### src/rtl/spi_tx_if.sv
// rtl/spi_tx_if.sv - byte handshake and SPI pin bundle for spi_tx
interface spi_tx_if;
    logic [7:0] txdata;
    logic       txvalid;
    logic       txready;
    logic       sclk;
    logic       mosi;
    logic       ss;
    logic       busy;
    logic       txdone;

    modport master (
        input  txdata, txvalid,
        output txready, sclk, mosi, ss, busy, txdone
    );

    modport slave (
        output txdata, txvalid,
        input  txready, sclk, mosi, ss, busy, txdone
    );
endinterface

### src/rtl/spi_tx.sv
// rtl/spi_tx.sv - mode-0 SPI master transmitter with one-byte holding register
// Optional SPI_TX_BURST_EN: chain a queued byte into the same SS-low window.
module spi_tx #(
    parameter int unsigned DIV = 4
) (
    input  logic      clk,
    input  logic      rst,
    spi_tx_if.master  bus
);
    typedef enum logic [2:0] {IDLE, SETUP, HIGH, LOW, HOLD, GAP} state_t;

    localparam logic [7:0] PHASE_LAST = 8'(DIV - 1);

    state_t     state, state_next;
    logic [7:0] hold_q;
    logic       full_q;
    logic [7:0] shift_q;
    logic [2:0] bit_q;
    logic [7:0] phase_q;
    logic       mosi_q;
    logic       done_q;

    logic phase_end;
    logic byte_end;
    logic load_idle;
    logic load_chain;
    logic load;
    logic accept;

    assign phase_end = (phase_q == PHASE_LAST);
    assign byte_end  = (state == HIGH) && phase_end && (bit_q == 3'd7);
    assign load_idle = (state == IDLE) && full_q;
`ifdef SPI_TX_BURST_EN
    assign load_chain = byte_end && full_q;
`else
    assign load_chain = 1'b0;
`endif
    assign load   = load_idle | load_chain;
    assign accept = bus.txvalid & ~full_q;

    always_ff @(posedge clk or posedge rst) begin
        if (rst) state <= IDLE;
        else     state <= state_next;
    end

    always_comb begin
        state_next = state;
        case (state)
            IDLE:  if (full_q) state_next = SETUP;
            SETUP: if (phase_end) state_next = HIGH;
            HIGH: begin
                if (phase_end) begin
                    if (bit_q != 3'd7) state_next = LOW;
                    else if (load_chain) state_next = LOW;
                    else state_next = HOLD;
                end
            end
            LOW:   if (phase_end) state_next = HIGH;
            HOLD:  if (phase_end) state_next = GAP;
            GAP:   if (phase_end) state_next = IDLE;
            default: state_next = IDLE;
        endcase
    end

    // SS and SCLK decode straight from the state so reset forces them idle without a clock.
    always_comb begin
        bus.sclk    = (state == HIGH);
        bus.ss      = (state == IDLE) || (state == GAP);
        bus.busy    = (state != IDLE);
        bus.txready = ~full_q;
        bus.mosi    = mosi_q;
        bus.txdone  = done_q;
    end

    always_ff @(posedge clk or posedge rst) begin
        if (rst) begin
            hold_q  <= 8'h00;
            full_q  <= 1'b0;
            shift_q <= 8'h00;
            bit_q   <= 3'd0;
            phase_q <= 8'h00;
            mosi_q  <= 1'b0;
            done_q  <= 1'b0;
        end else begin
            // A drain always beats an accept; they cannot coincide since accept needs ~full.
            if (load) begin
                full_q <= 1'b0;
            end else if (accept) begin
                full_q <= 1'b1;
                hold_q <= bus.txdata;
            end

            phase_q <= (state == IDLE || phase_end) ? 8'h00 : phase_q + 8'h01;
            done_q  <= byte_end;

            if (load) begin
                shift_q <= hold_q;
                mosi_q  <= hold_q[7];
                bit_q   <= 3'd0;
            end else if ((state == HIGH) && phase_end && (bit_q != 3'd7)) begin
                bit_q   <= bit_q + 3'd1;
                mosi_q  <= shift_q[6];
                shift_q <= {shift_q[6:0], 1'b0};
            end
        end
    end
endmodule
### src/flat_wrapper.sv
// flat-port wrapper written by rule: the top's interface ports become plain ports
module spi_tx_flat 
#(
    parameter int unsigned DIV = 4
)
  (clk, rst, bus_txdata, bus_txvalid, bus_txready, bus_sclk, bus_mosi, bus_ss, bus_busy, bus_txdone);
  spi_tx_if bus_i ();
  input  logic clk;
  input  logic rst;
  input wire logic [$bits(bus_i.txdata)-1:0] bus_txdata;
  input wire logic [$bits(bus_i.txvalid)-1:0] bus_txvalid;
  output wire logic [$bits(bus_i.txready)-1:0] bus_txready;
  output wire logic [$bits(bus_i.sclk)-1:0] bus_sclk;
  output wire logic [$bits(bus_i.mosi)-1:0] bus_mosi;
  output wire logic [$bits(bus_i.ss)-1:0] bus_ss;
  output wire logic [$bits(bus_i.busy)-1:0] bus_busy;
  output wire logic [$bits(bus_i.txdone)-1:0] bus_txdone;
  assign bus_i.txdata = bus_txdata;
  assign bus_i.txvalid = bus_txvalid;
  assign bus_txready = bus_i.txready;
  assign bus_sclk = bus_i.sclk;
  assign bus_mosi = bus_i.mosi;
  assign bus_ss = bus_i.ss;
  assign bus_busy = bus_i.busy;
  assign bus_txdone = bus_i.txdone;
  spi_tx #(.DIV(DIV)) u_core (.clk(clk), .rst(rst), .bus(bus_i));
endmodule
### config.mk
export PLATFORM = asap7
export DESIGN_NAME = spi_tx_flat
export DESIGN_NICKNAME = d
export VERILOG_FILES = /design/src/rtl/spi_tx_if.sv /design/src/rtl/spi_tx.sv /design/src/flat_wrapper.sv
export SDC_FILE = /design/constraint.sdc
export NUM_CORES = 1
export LEC_CHECK = 0
export BUFFER_PORTS_ARGS = -buffer_cell BUFx2_ASAP7_75t_R
export CORE_ASPECT_RATIO = 1.1
export CORE_MARGIN = 2
export CORE_UTILIZATION = 53
export CORNER = WC
export CTS_BUF_LIST = BUFx16f_ASAP7_75t_R
export DETAILED_ROUTE_END_ITERATION = 8
export GPL_TIMING_DRIVEN = 0
export HOLD_SLACK_MARGIN = 6.0
export PLACE_DENSITY = 0.75
export SYNTH_ARGS = -nofsm -noshare
export SYNTH_HDL_FRONTEND = slang
export SYNTH_SLANG_ARGS = --single-unit
export TNS_END_PERCENT = 5
### constraint.sdc
# times in ps, capacitances in fF
create_clock -name clk -period 480 [get_ports clk]
set_input_delay 96 -clock clk [delete_from_list [all_inputs] [get_ports clk]]
set_output_delay 96 -clock clk [all_outputs]
set_load 2 [all_outputs]
==> results of run 1 <==
-- sequential cells by signal, summed over array words and instances (netlist names) --
name and cells:
u_core.state 3, u_core.full_q 1, u_core.bus.txdone 1, u_core.hold_q 8
u_core.shift_q 7, u_core.bit_q 3, u_core.bus.mosi 1, u_core.phase_q 8
-- Yosys cell counts (2+ instances only) --
library cell  count
AND2x2            6
AND3x1            7
AND4x1            2
AO21x1            9
AOI21x1          10
BUFx2             2
BUFx3             2
BUFx6f            3
DFFASRHQNx1      32
INVx1            11
NAND2x1          14
NOR2x1            5
OA211x2           7
OA21x2           16
OAI21x1           3
OR2x2             5
OR3x1             5
XOR2x2            2
-- stage by stage --
| step | cells | total power [uW] | setup WS, ps | hold WS (ps) | util [%] |
|---|---|---|---|---|---|
| floorplan | 184 | 216 | 105 | 80.0 | - |
| finish | 260 | 314 | 54.1 | 61.8 | 70.6 |
| CTS | 260 | 315 | 52.3 | 61.3 | 70.6 |
| global placement | 250 | 229 | 96.2 | 83.9 | 65.7 |
| global route | 260 | 324 | 44.3 | 61.2 | 70.6 |
| detailed placement | 252 | 232 | 90.2 | 86.3 | 66.5 |
-- cells by family (layout without fill, tap and decap cells) --
logic type / count (synthesis) / after routing / synth area share (%)
XOR/XNOR: 2 / 2 / 1.33
other: 1 / 32 / 0.182
AND/OR/NAND/NOR: 52 / 52 / 21.5
AO/OA/AOI/OAI: 48 / 48 / 21.4
flip-flops: 32 / 32 / 50.4
buffers and inverters: 18 / 44 / 5.15
-- how the worst max path moves through the flow --
stage                       from           endpoint  slack [ps]  cells past startpoint
2_1_floorplan  u_core.phase_q[0]  u_core.phase_q[7]         105                      4
3_3_place_gp   u_core.phase_q[0]  u_core.phase_q[7]          96                      4
3_5_place_dp   u_core.phase_q[0]  u_core.phase_q[7]          90                      4
4_1_cts          u_core.state[2]           bus_busy          52                      3
5_1_grt          u_core.state[2]           bus_busy          44                      3
6_report         u_core.state[2]           bus_busy          54                      3
-- critical path, stage by stage, from the launching register on --
cell and delay, ps:
DFFASRHQNx1 133, NAND3x2 51, BUFx3 51, BUFx2 40
-- area by class of cell --
cell class | count | area, um^2
Buffer | 7 | 0.758
Clock buffer | 5 | 1.60
Clock inverter | 3 | 0.146
Fill cell | 231 | 12.6
Inverter | 11 | 0.496
Multi-Input combinational cell | 102 | 10.6
Sequential cell | 32 | 12.1
Tap cell | 50 | 1.46
Tie cell | 32 | 1.40
Timing Repair Buffer | 18 | 1.46
-- power by group through the flow --
stage,combinational (uW),sequential [uW],clock (uW)
global route,118,121,85.3
finish,113,119,82.5
floorplan,99.9,116,0
CTS,113,119,83.0
detailed placement,112,120,0
global placement,110,119,0
-- metal layers --
metal / up-vias / wire length, um / share of wire, %
M6: 0 / 0 / 0
M1: 604 / - / -
M7: - / 0 / 0
M5: 0 / 6 / 1.4
M4: 13 / 39 / 9.2
M2: 917 / 150 / 35
M3: 74 / 227 / 54
==> out/results.ini, run 1 <==
[run_status]
status = completed

[critical_path]
ff2ff_setup_slack_ps = 87
endpoint_kind = output pin
rr_worst_depth = 4
r2r-start = u_core.phase_q[0]
arrival_ps = 330
timing.rr.end = u_core.phase_q[7]
critPathMaxFanout = 10
critPathKind = register to output pin
cp-start-kind = register
cp.required_ps = 384

[yosys]
synthArstFlopShare_pct = 100
synth_top_area_share_pct = 50.4
synth_ff_type = DFFASRHQNx1
yosys.area.top_type = DFFASRHQNx1
ys_ff_latch = 32
ys_seq_area_share_pct = 50.4
syn_area_per_cell_um2 = 0.157
synth.cell_area_um2 = 24.1
synthCells = 153
synthTopCellsByArea = DFFASRHQNx1, OA21x2, NAND2x1
yosysWarningCount = 1
synth_cell_types = 30

[cts]
cts_hold_buf = 0
cts_made_buffers = 5
cts_resized = 0
cts_root_buf = BUFx16f
clock-sinks = 32
cts.htree.levels = 2
post-cts-setup-buffers = 0
path_clk_slew_ps = 13
clock_latency_ps = 54
clockBufferDepth = 2
cts_tree = built

[global_route]
busiest_layer = M3
grt_pass1_wl_um = 715
m4_usage_pct = 2.42
grt_max_degree = 13
grt_pass1_vias = 1565
grt.m2_usage_pct = 8.93
grt-ovfl-total = 0
use_m3_pct = 10.1
grt_usage_pct = 4.66

[sta]
setup_violations = 0
finalSetupTns_ps = 0
finClkSkew_ps = 2.40
max_clock_freq_ghz = 2.35
relSlewSlack_pct = 57.5
hold_viol = 0
worstMarginPinSlew_ps = 136
finalCritPeriodShare_pct = 88.7
period_minus_slack_ps = 426
slew_violations = 0
rsz0062_at_grt = no

[cells_and_area]
syn_to_final_growth_pct = 25.1
layout-drive-gt1-share_pct = 34.3
final_cell_mix = DFFASRHQNx1, TIEHIx1, BUFx2, OA21x2, NAND2x1
antenna_cells = 0
fin_area_um2 = 30.1
nets = 220

[hold_path]
hp-class = primary input to asynchronous set/reset pin

[route]
drt_iter0_markers = 32
ant_nets = 0
num_vias = 1608
finalWirelength_um = 424
drc = 0
via_per_inst = 6.18
dr.pass1.iters = 3
wire_per_inst_um = 1.63

[placement]
place_area_um2 = 28.3
dp_hpwl_um = 324
gp_congestion = 0.517
numPortBuffers = 16

[power]
comb_power_share_pct = 35.9
p_leak_uw = 0.300
switching_power_uw = 98.2
p_seq_share_pct = 37.8
ir_drop_mv = 2.68
netSwitchingFraction_pct = 31.2
power.share.clock_pct = 26.2
p_int_uw = 216
powerDensity_mw_per_mm2 = 10400

[floorplan]
die_w_um = 10.4
row_count = 25
chipHeight_um = 11.1
ios = 17
start_util_pct = 56.4
dieArea_um2 = 115
core_um2 = 42.6

[run]
cap_violations = 0

Note: power is estimated with default switching activity, not from simulation.
==> run 2, diff against run 1 <==
--- a/config.mk
+++ b/config.mk
@@ -8,13 +8,14 @@
 export BUFFER_PORTS_ARGS = -buffer_cell BUFx2_ASAP7_75t_R
 export CORE_ASPECT_RATIO = 1.1
 export CORE_MARGIN = 2
-export CORE_UTILIZATION = 53
+export CORE_UTILIZATION = 50
 export CORNER = WC
 export CTS_BUF_LIST = BUFx16f_ASAP7_75t_R
+export CTS_CLUSTER_SIZE = 28
 export DETAILED_ROUTE_END_ITERATION = 8
 export GPL_TIMING_DRIVEN = 0
 export HOLD_SLACK_MARGIN = 6.0
-export PLACE_DENSITY = 0.75
+export PLACE_DENSITY = 0.72
 export SYNTH_ARGS = -nofsm -noshare
 export SYNTH_HDL_FRONTEND = slang
 export SYNTH_SLANG_ARGS = --single-unit
==> run 2 against run 1 <==
First-iteration DRC count grew 130%. Design area about the same. Clock skew rose by 0.72 ps. Critical path depth is the same.
==> out/results.ini, run 2 (synthesis gave the netlist of run 1 again) <==
[cells_and_area]
reg.largest.list = u_core.hold_q (8), u_core.phase_q (8), u_core.shift_q (7)
nets = 219  ; -0.45%
antenna_cells = 0  ; unchanged
fillers = 241  ; +4.3%
syn_to_final_growth_pct = 25.2  ; about the same
final_cells = 261  ; +0.38%
final_cell_mix = DFFASRHQNx1, TIEHIx1, BUFx2, OA21x2, NAND2x1
seq_area_um2 = 12.1  ; unchanged
multi_input_area_um2 = 10.6  ; unchanged
layout-drive-gt1-share_pct = 34.0  ; -0.31 points

[hold_path]
hp-class = primary input to asynchronous set/reset pin

[run]
cap_violations = 0  ; unchanged

[sta]
rsz0062_at_grt = no
finalCritPeriodShare_pct = 89.1  ; +0.38 points
worstMarginPinSlew_ps = 141  ; +4.58 ps
max_clock_freq_ghz = 2.34  ; -0.42%
finalSetupTns_ps = 0  ; unchanged
slew_violations = 0  ; unchanged
period_minus_slack_ps = 428  ; +1.81 ps
hold_viol = 0  ; unchanged
setup_ws_ps = 52.3  ; -1.81 ps
relSlewSlack_pct = 56.0  ; -1.4 points
finClkSkew_ps = 3.12  ; +0.715 ps
setup_violations = 0  ; unchanged

[floorplan]
die_w_um = 10.6  ; +1.8%
chipHeight_um = 11.3  ; +1.9%
core_um2 = 45.9  ; +7.6%
start_util_pct = 52.4  ; -4.0 points
row_count = 26  ; +4.0%
dieArea_um2 = 120  ; +3.7%
ios = 17  ; unchanged

[critical_path]
critPathKind = register to output pin
arrival_ps = 332  ; +2 ps
critPathMaxFanout = 10  ; unchanged
cp.required_ps = 384  ; about the same
cp-start-kind = register
endpoint_kind = output pin

[route]
dr.pass1.iters = 3  ; unchanged
num_vias = 1603  ; -0.31%
wl_m3_um = 233  ; +2.6%
wire_per_inst_um = 1.63  ; -0.15%
finalWirelength_um = 425  ; +0.24%
drt-m2-wl_um = 140  ; -6.7%
drc = 0  ; unchanged
drt_iter0_markers = 73  ; +130%
dr_wl_m4_um = 40  ; +2.6%
via_per_inst = 6.14  ; -0.69%
ant_nets = 0  ; unchanged

[placement]
dp_hpwl_um = 314  ; -3.0%
gp_congestion = 0.520  ; +0.48%
dp_cells = 253  ; +0.40%
numPortBuffers = 16  ; unchanged
dp_slack_ps = 92.7  ; +2.42 ps

[power]
p_leak_uw = 0.300  ; unchanged
ir_drop_mv = 2.44  ; -9.0%
powerDensity_mw_per_mm2 = 10400  ; -0.12%

[cts]
clock-sinks = 32  ; unchanged
clock_latency_ps = 55  ; about the same
cts_hold_buf = 0  ; unchanged
clockBufferDepth = 2  ; unchanged
cts_resized = 0  ; unchanged
path_clk_slew_ps = 14  ; about the same
cts_tree = built
cts.htree.levels = 2  ; unchanged
post-cts-setup-buffers = 0  ; unchanged
cts_made_buffers = 5  ; unchanged
cts_root_buf = BUFx16f

[global_route]
grt_max_degree = 21  ; +8
grt_pass1_vias = 1535  ; -1.9%
use_m3_pct = 9.99  ; -0.12 points
grt.m2_usage_pct = 8.50  ; -0.44 points
grt_usage_pct = 4.66  ; about the same
busiest_layer = M3
m4_usage_pct = 2.65  ; +0.23 points
grt_pass1_wl_um = 711  ; -0.56%
grt-ovfl-total = 0  ; unchanged

[run_status]
status = completed

[run 2: metrics by stage]
| stage | area, um^2 | total power (uW) | util (%) | hold slack [ps] |
|---|---|---|---|---|
| 4_1_cts | 30.1 | 315 | 65.7 | 65.5 |
| 3_5_place_dp | 28.4 | 231 | 61.9 | 84.3 |
| 6_report | 30.1 | 314 | 65.7 | 65.4 |
| 2_1_floorplan | 25.4 | 216 | - | 80.0 |
| 3_3_place_gp | 28.1 | 229 | 61.3 | 84.4 |
| 5_1_grt | 30.1 | 324 | 65.7 | 65.9 |
[run 2: final cells by class]
class / count / share of cell area (%)
tap: 52 / 5.03
inverter: 11 / 1.65
sequential: 32 / 40.3
tie: 32 / 4.65
clock buffer: 5 / 5.32
timing repair buffer: 17 / 4.74
buffer: 7 / 2.52
multi-input combinational: 102 / 35.3
clock inverter: 3 / 0.484
[run 2: final timing paths]
check	startpoint	end	slack, ps	depth (start not counted)
worst max-delay path	u_core.state[2]	bus_busy	52	3
min in group clk	bus_txdata[3]	u_core.hold_q[3]	78	2
max in group asynchronous	rst	u_core.shift_q[6]	334	3
worst min-delay path	rst	u_core.hold_q[7]	65	2
worst max register to register	u_core.phase_q[0]	u_core.phase_q[7]	92	4
worst min register to register	u_core.shift_q[0]	u_core.shift_q[0]	85	1
[run 2: power by group]
group          internal [uW]  switching, uW
Sequential              94.9           23.6
Clock                   57.0           25.6
Combinational           63.8           48.9
[run 2: worst max-delay path, stage by stage (launching register included)]
cell and delay, ps:
DFFASRHQNx1 134, NAND3x2 51, BUFx3 50, BUFx2 39
[run 2: metal layers]
| metal | part of all wire, % | vias up |
|---|---|---|
| M6 | 0 | 0 |
| M5 | 2.6 | 0 |
| M4 | 9.4 | 14 |
| M7 | 0 | - |
| M2 | 33 | 907 |
| M1 | - | 602 |
| M3 | 55 | 80 |
==> run 3, diff against run 2 <==
--- a/config.mk
+++ b/config.mk
@@ -5,6 +5,7 @@
 export SDC_FILE = /design/constraint.sdc
 export NUM_CORES = 1
 export LEC_CHECK = 0
+export ABC_AREA = 1
 export BUFFER_PORTS_ARGS = -buffer_cell BUFx2_ASAP7_75t_R
 export CORE_ASPECT_RATIO = 1.1
 export CORE_MARGIN = 2
@@ -15,7 +16,7 @@
 export DETAILED_ROUTE_END_ITERATION = 8
 export GPL_TIMING_DRIVEN = 0
 export HOLD_SLACK_MARGIN = 6.0
-export PLACE_DENSITY = 0.72
+export PLACE_DENSITY = 0.71
 export SYNTH_ARGS = -nofsm -noshare
 export SYNTH_HDL_FRONTEND = slang
 export SYNTH_SLANG_ARGS = --single-unit
==> run 3 against run 2 <==
Critical path depth increased by 1. Register-to-register slack worse by 56 ps. First-iteration DRC count fell by 45%. Highest routed layer unchanged.
==> out/results.ini, run 3 <==
[sta]
finClkSkew_ps = 2.69  ; -0.426 ps
setup_violations = 0  ; unchanged
setup_ws_ps = 35.9  ; -16.4 ps
worstMarginPinSlew_ps = 170  ; +29.6 ps
slew_violations = 0  ; unchanged
period_minus_slack_ps = 444  ; +16.4 ps
relSlewSlack_pct = 46.8  ; -9.3 points
finalSetupTns_ps = 0  ; unchanged
rsz0062_at_grt = no
finalCritPeriodShare_pct = 92.5  ; +3.4 points
max_clock_freq_ghz = 2.25  ; -3.7%
hold_viol = 0  ; unchanged

[yosys]
synth_common_cells = NAND2x1, DFFASRHQNx1, NOR2x1, INVx1, OAI21x1
synth.cell_area_um2 = 27.8  ; +15%
yosys.cell_count.top_type = NAND2x1
yosys.area_share.xor_xnor_pct = 1.15  ; -0.18 points
yosysWarningCount = 1  ; unchanged
synthTopCellsByArea = DFFASRHQNx1, NAND2x1, NOR2x1
synth_cell_types = 23  ; -23%
synthCells = 202  ; +32%
synth_compound_area_share_pct = 15.3  ; -6.1 points
synth_fa_ha_area_share_pct = 0  ; unchanged
yosys.area.top_type = DFFASRHQNx1
synth_comb_area_leader = simple AND/OR/NAND/NOR gates
ys_seq_area_share_pct = 43.7  ; -6.7 points
synth_simple_gate_area_share_pct = 33.2  ; +12 points
syn_area_per_cell_um2 = 0.137  ; -13%
ys_ff_latch = 32  ; unchanged
synth_top_area_share_pct = 43.7  ; -6.7 points
synth_ff_type = DFFASRHQNx1
synthArstFlopShare_pct = 100  ; unchanged

[critical_path]
critPathKind = register to output pin
cp.required_ps = 384  ; about the same
cp-start-kind = register
arrival_ps = 348  ; +16 ps
ff2ff_setup_slack_ps = 36  ; -56 ps
critPathMaxFanout = 10  ; unchanged
endpoint_kind = output pin

[cells_and_area]
final_common_cell = NAND2x1
fin_area_um2 = 34.0  ; +13%
fillers = 330  ; +37%
reg.largest.list = u_core.hold_q (8), u_core.phase_q (8), u_core.shift_q (7)
layout-drive-gt1-share_pct = 17.1  ; -17 points
syn_to_final_growth_pct = 22.5
final_cell_mix = NAND2x1, DFFASRHQNx1, TIEHIx1, NOR2x1, INVx1
nets = 268  ; +22%
antenna_cells = 0  ; unchanged

[cts]
cts_made_buffers = 5  ; unchanged
cts_hold_buf = 0  ; unchanged
cts_tree = built
clockBufferDepth = 2  ; unchanged
post-cts-setup-buffers = 0  ; unchanged
cts_resized = 0  ; unchanged
clock-sinks = 32  ; unchanged
clock_latency_ps = 55  ; about the same
cts_root_buf = BUFx16f
cts.htree.levels = 2  ; unchanged
path_clk_slew_ps = 15  ; about the same

[floorplan]
dieArea_um2 = 131  ; +9.7%
die_w_um = 11.1  ; +4.6%
core_um2 = 53.1  ; +16%
row_count = 28  ; +7.7%
ios = 17  ; unchanged
chipHeight_um = 11.8  ; +4.8%
start_util_pct = 52.3  ; -0.11 points

[route]
finalWirelength_um = 417  ; -1.9%
drc = 0  ; unchanged
ant_nets = 0  ; unchanged
num_vias = 1714  ; +6.9%
drt_iter0_markers = 40  ; -45%
dr.pass1.iters = 4  ; +1
wire_per_inst_um = 1.33  ; -18%
via_per_inst = 5.46  ; -11%

[run_status]
status = completed

[placement]
dp_slack_ps = 37.2  ; -55.5 ps
place_area_um2 = 32.2  ; +14%
dp_hpwl_um = 327  ; +4.1%
numPortBuffers = 16  ; unchanged
gp_congestion = 0.562  ; +8.1%

[global_route]
grt_pass1_vias = 1649  ; +7.4%
grt_usage_pct = 4.30  ; -0.36 points
grt_max_degree = 21  ; unchanged
grt-ovfl-total = 0  ; unchanged
grt_pass1_wl_um = 740  ; +4.1%

[power]
power_uw = 374  ; +19%
ir_drop_mv = 3.33  ; +37%
p_leak_uw = 0.312  ; +3.8%
powerDensity_mw_per_mm2 = 11000  ; +5.3%

[hold_path]
hp-class = primary input to asynchronous set/reset pin

[run]
cap_violations = 0  ; unchanged

## run 3: cell types whose count changed after synthesis, sizes merged, moves of 3 or more
cell,change
NAND2,+33
NOR2,+22
OA21,-16
INV,+15
OAI21,+14
OA211,-7
OR2,-5
OR3,-3
## run 3: per-stage QoR
step           hold slack, ps  util, %  instances
2_1_floorplan            90.1        -        233
3_3_place_gp             94.7     60.2        305
3_5_place_dp             95.8     60.7        306
4_1_cts                  63.0     64.1        314
5_1_grt                  63.3     64.1        314
6_report                 62.8     64.1        314
## run 3: report_power, final
| group | internal (uW) | switching [uW] |
|---|---|---|
| clock network | 57.9 | 28.5 |
| registers | 90.4 | 20.4 |
| logic | 70.0 | 106 |
| total | 218 | 155 |
## run 3: area by class of cell
type / instances / area [um^2] / area share [%]
Multi-Input combinational cell: 137 / 13.8 / 40.5
Sequential cell: 32 / 12.1 / 35.6
Tap cell: 56 / 1.63 / 4.80
Clock buffer: 5 / 1.60 / 4.71
Timing Repair Buffer: 17 / 1.43 / 4.20
Tie cell: 32 / 1.40 / 4.11
Inverter: 26 / 1.20 / 3.51
Buffer: 6 / 0.627 / 1.84
Clock inverter: 3 / 0.219 / 0.643
## run 3: cell families after synthesis
kind of cell	after synthesis
simple gates	96
compound gates	39
xor+xnor	2
flops	32
buf+inv	32
other cells	1
## run 3: path summary, 6_finish.rpt
| kind | from | end | depth (start not counted) |
|---|---|---|---|
| max in group asynchronous | rst | u_core.bit_q[2] | 3 |
| hold reg to reg | u_core.bit_q[2] | u_core.bit_q[2] | 1 |
| setup / recovery | u_core.state[1] | bus_busy | 4 |
| min in group clk | bus_txdata[1] | u_core.hold_q[1] | 2 |
| hold / removal | rst | u_core.hold_q[0] | 2 |
| setup reg to reg | u_core.phase_q[0] | u_core.bus.mosi | 6 |
## run 3: critical path, cell delays in order (launching register included)
cell and delay, ps:
DFFASRHQNx1 88, BUFx4f 45, NAND3x2 42, BUFx2 67, BUFx2 48
## run 3: metal layers
metal  wire length, um  vias to the layer above  track usage [%]
M1                   -                      705                -
M7                   0                        -                0
M2                 168                      939             9.11
M5                   9                        0             1.31
M3                 209                       62             8.54
M4                  31                        8             2.04
M6                   0                        0                0
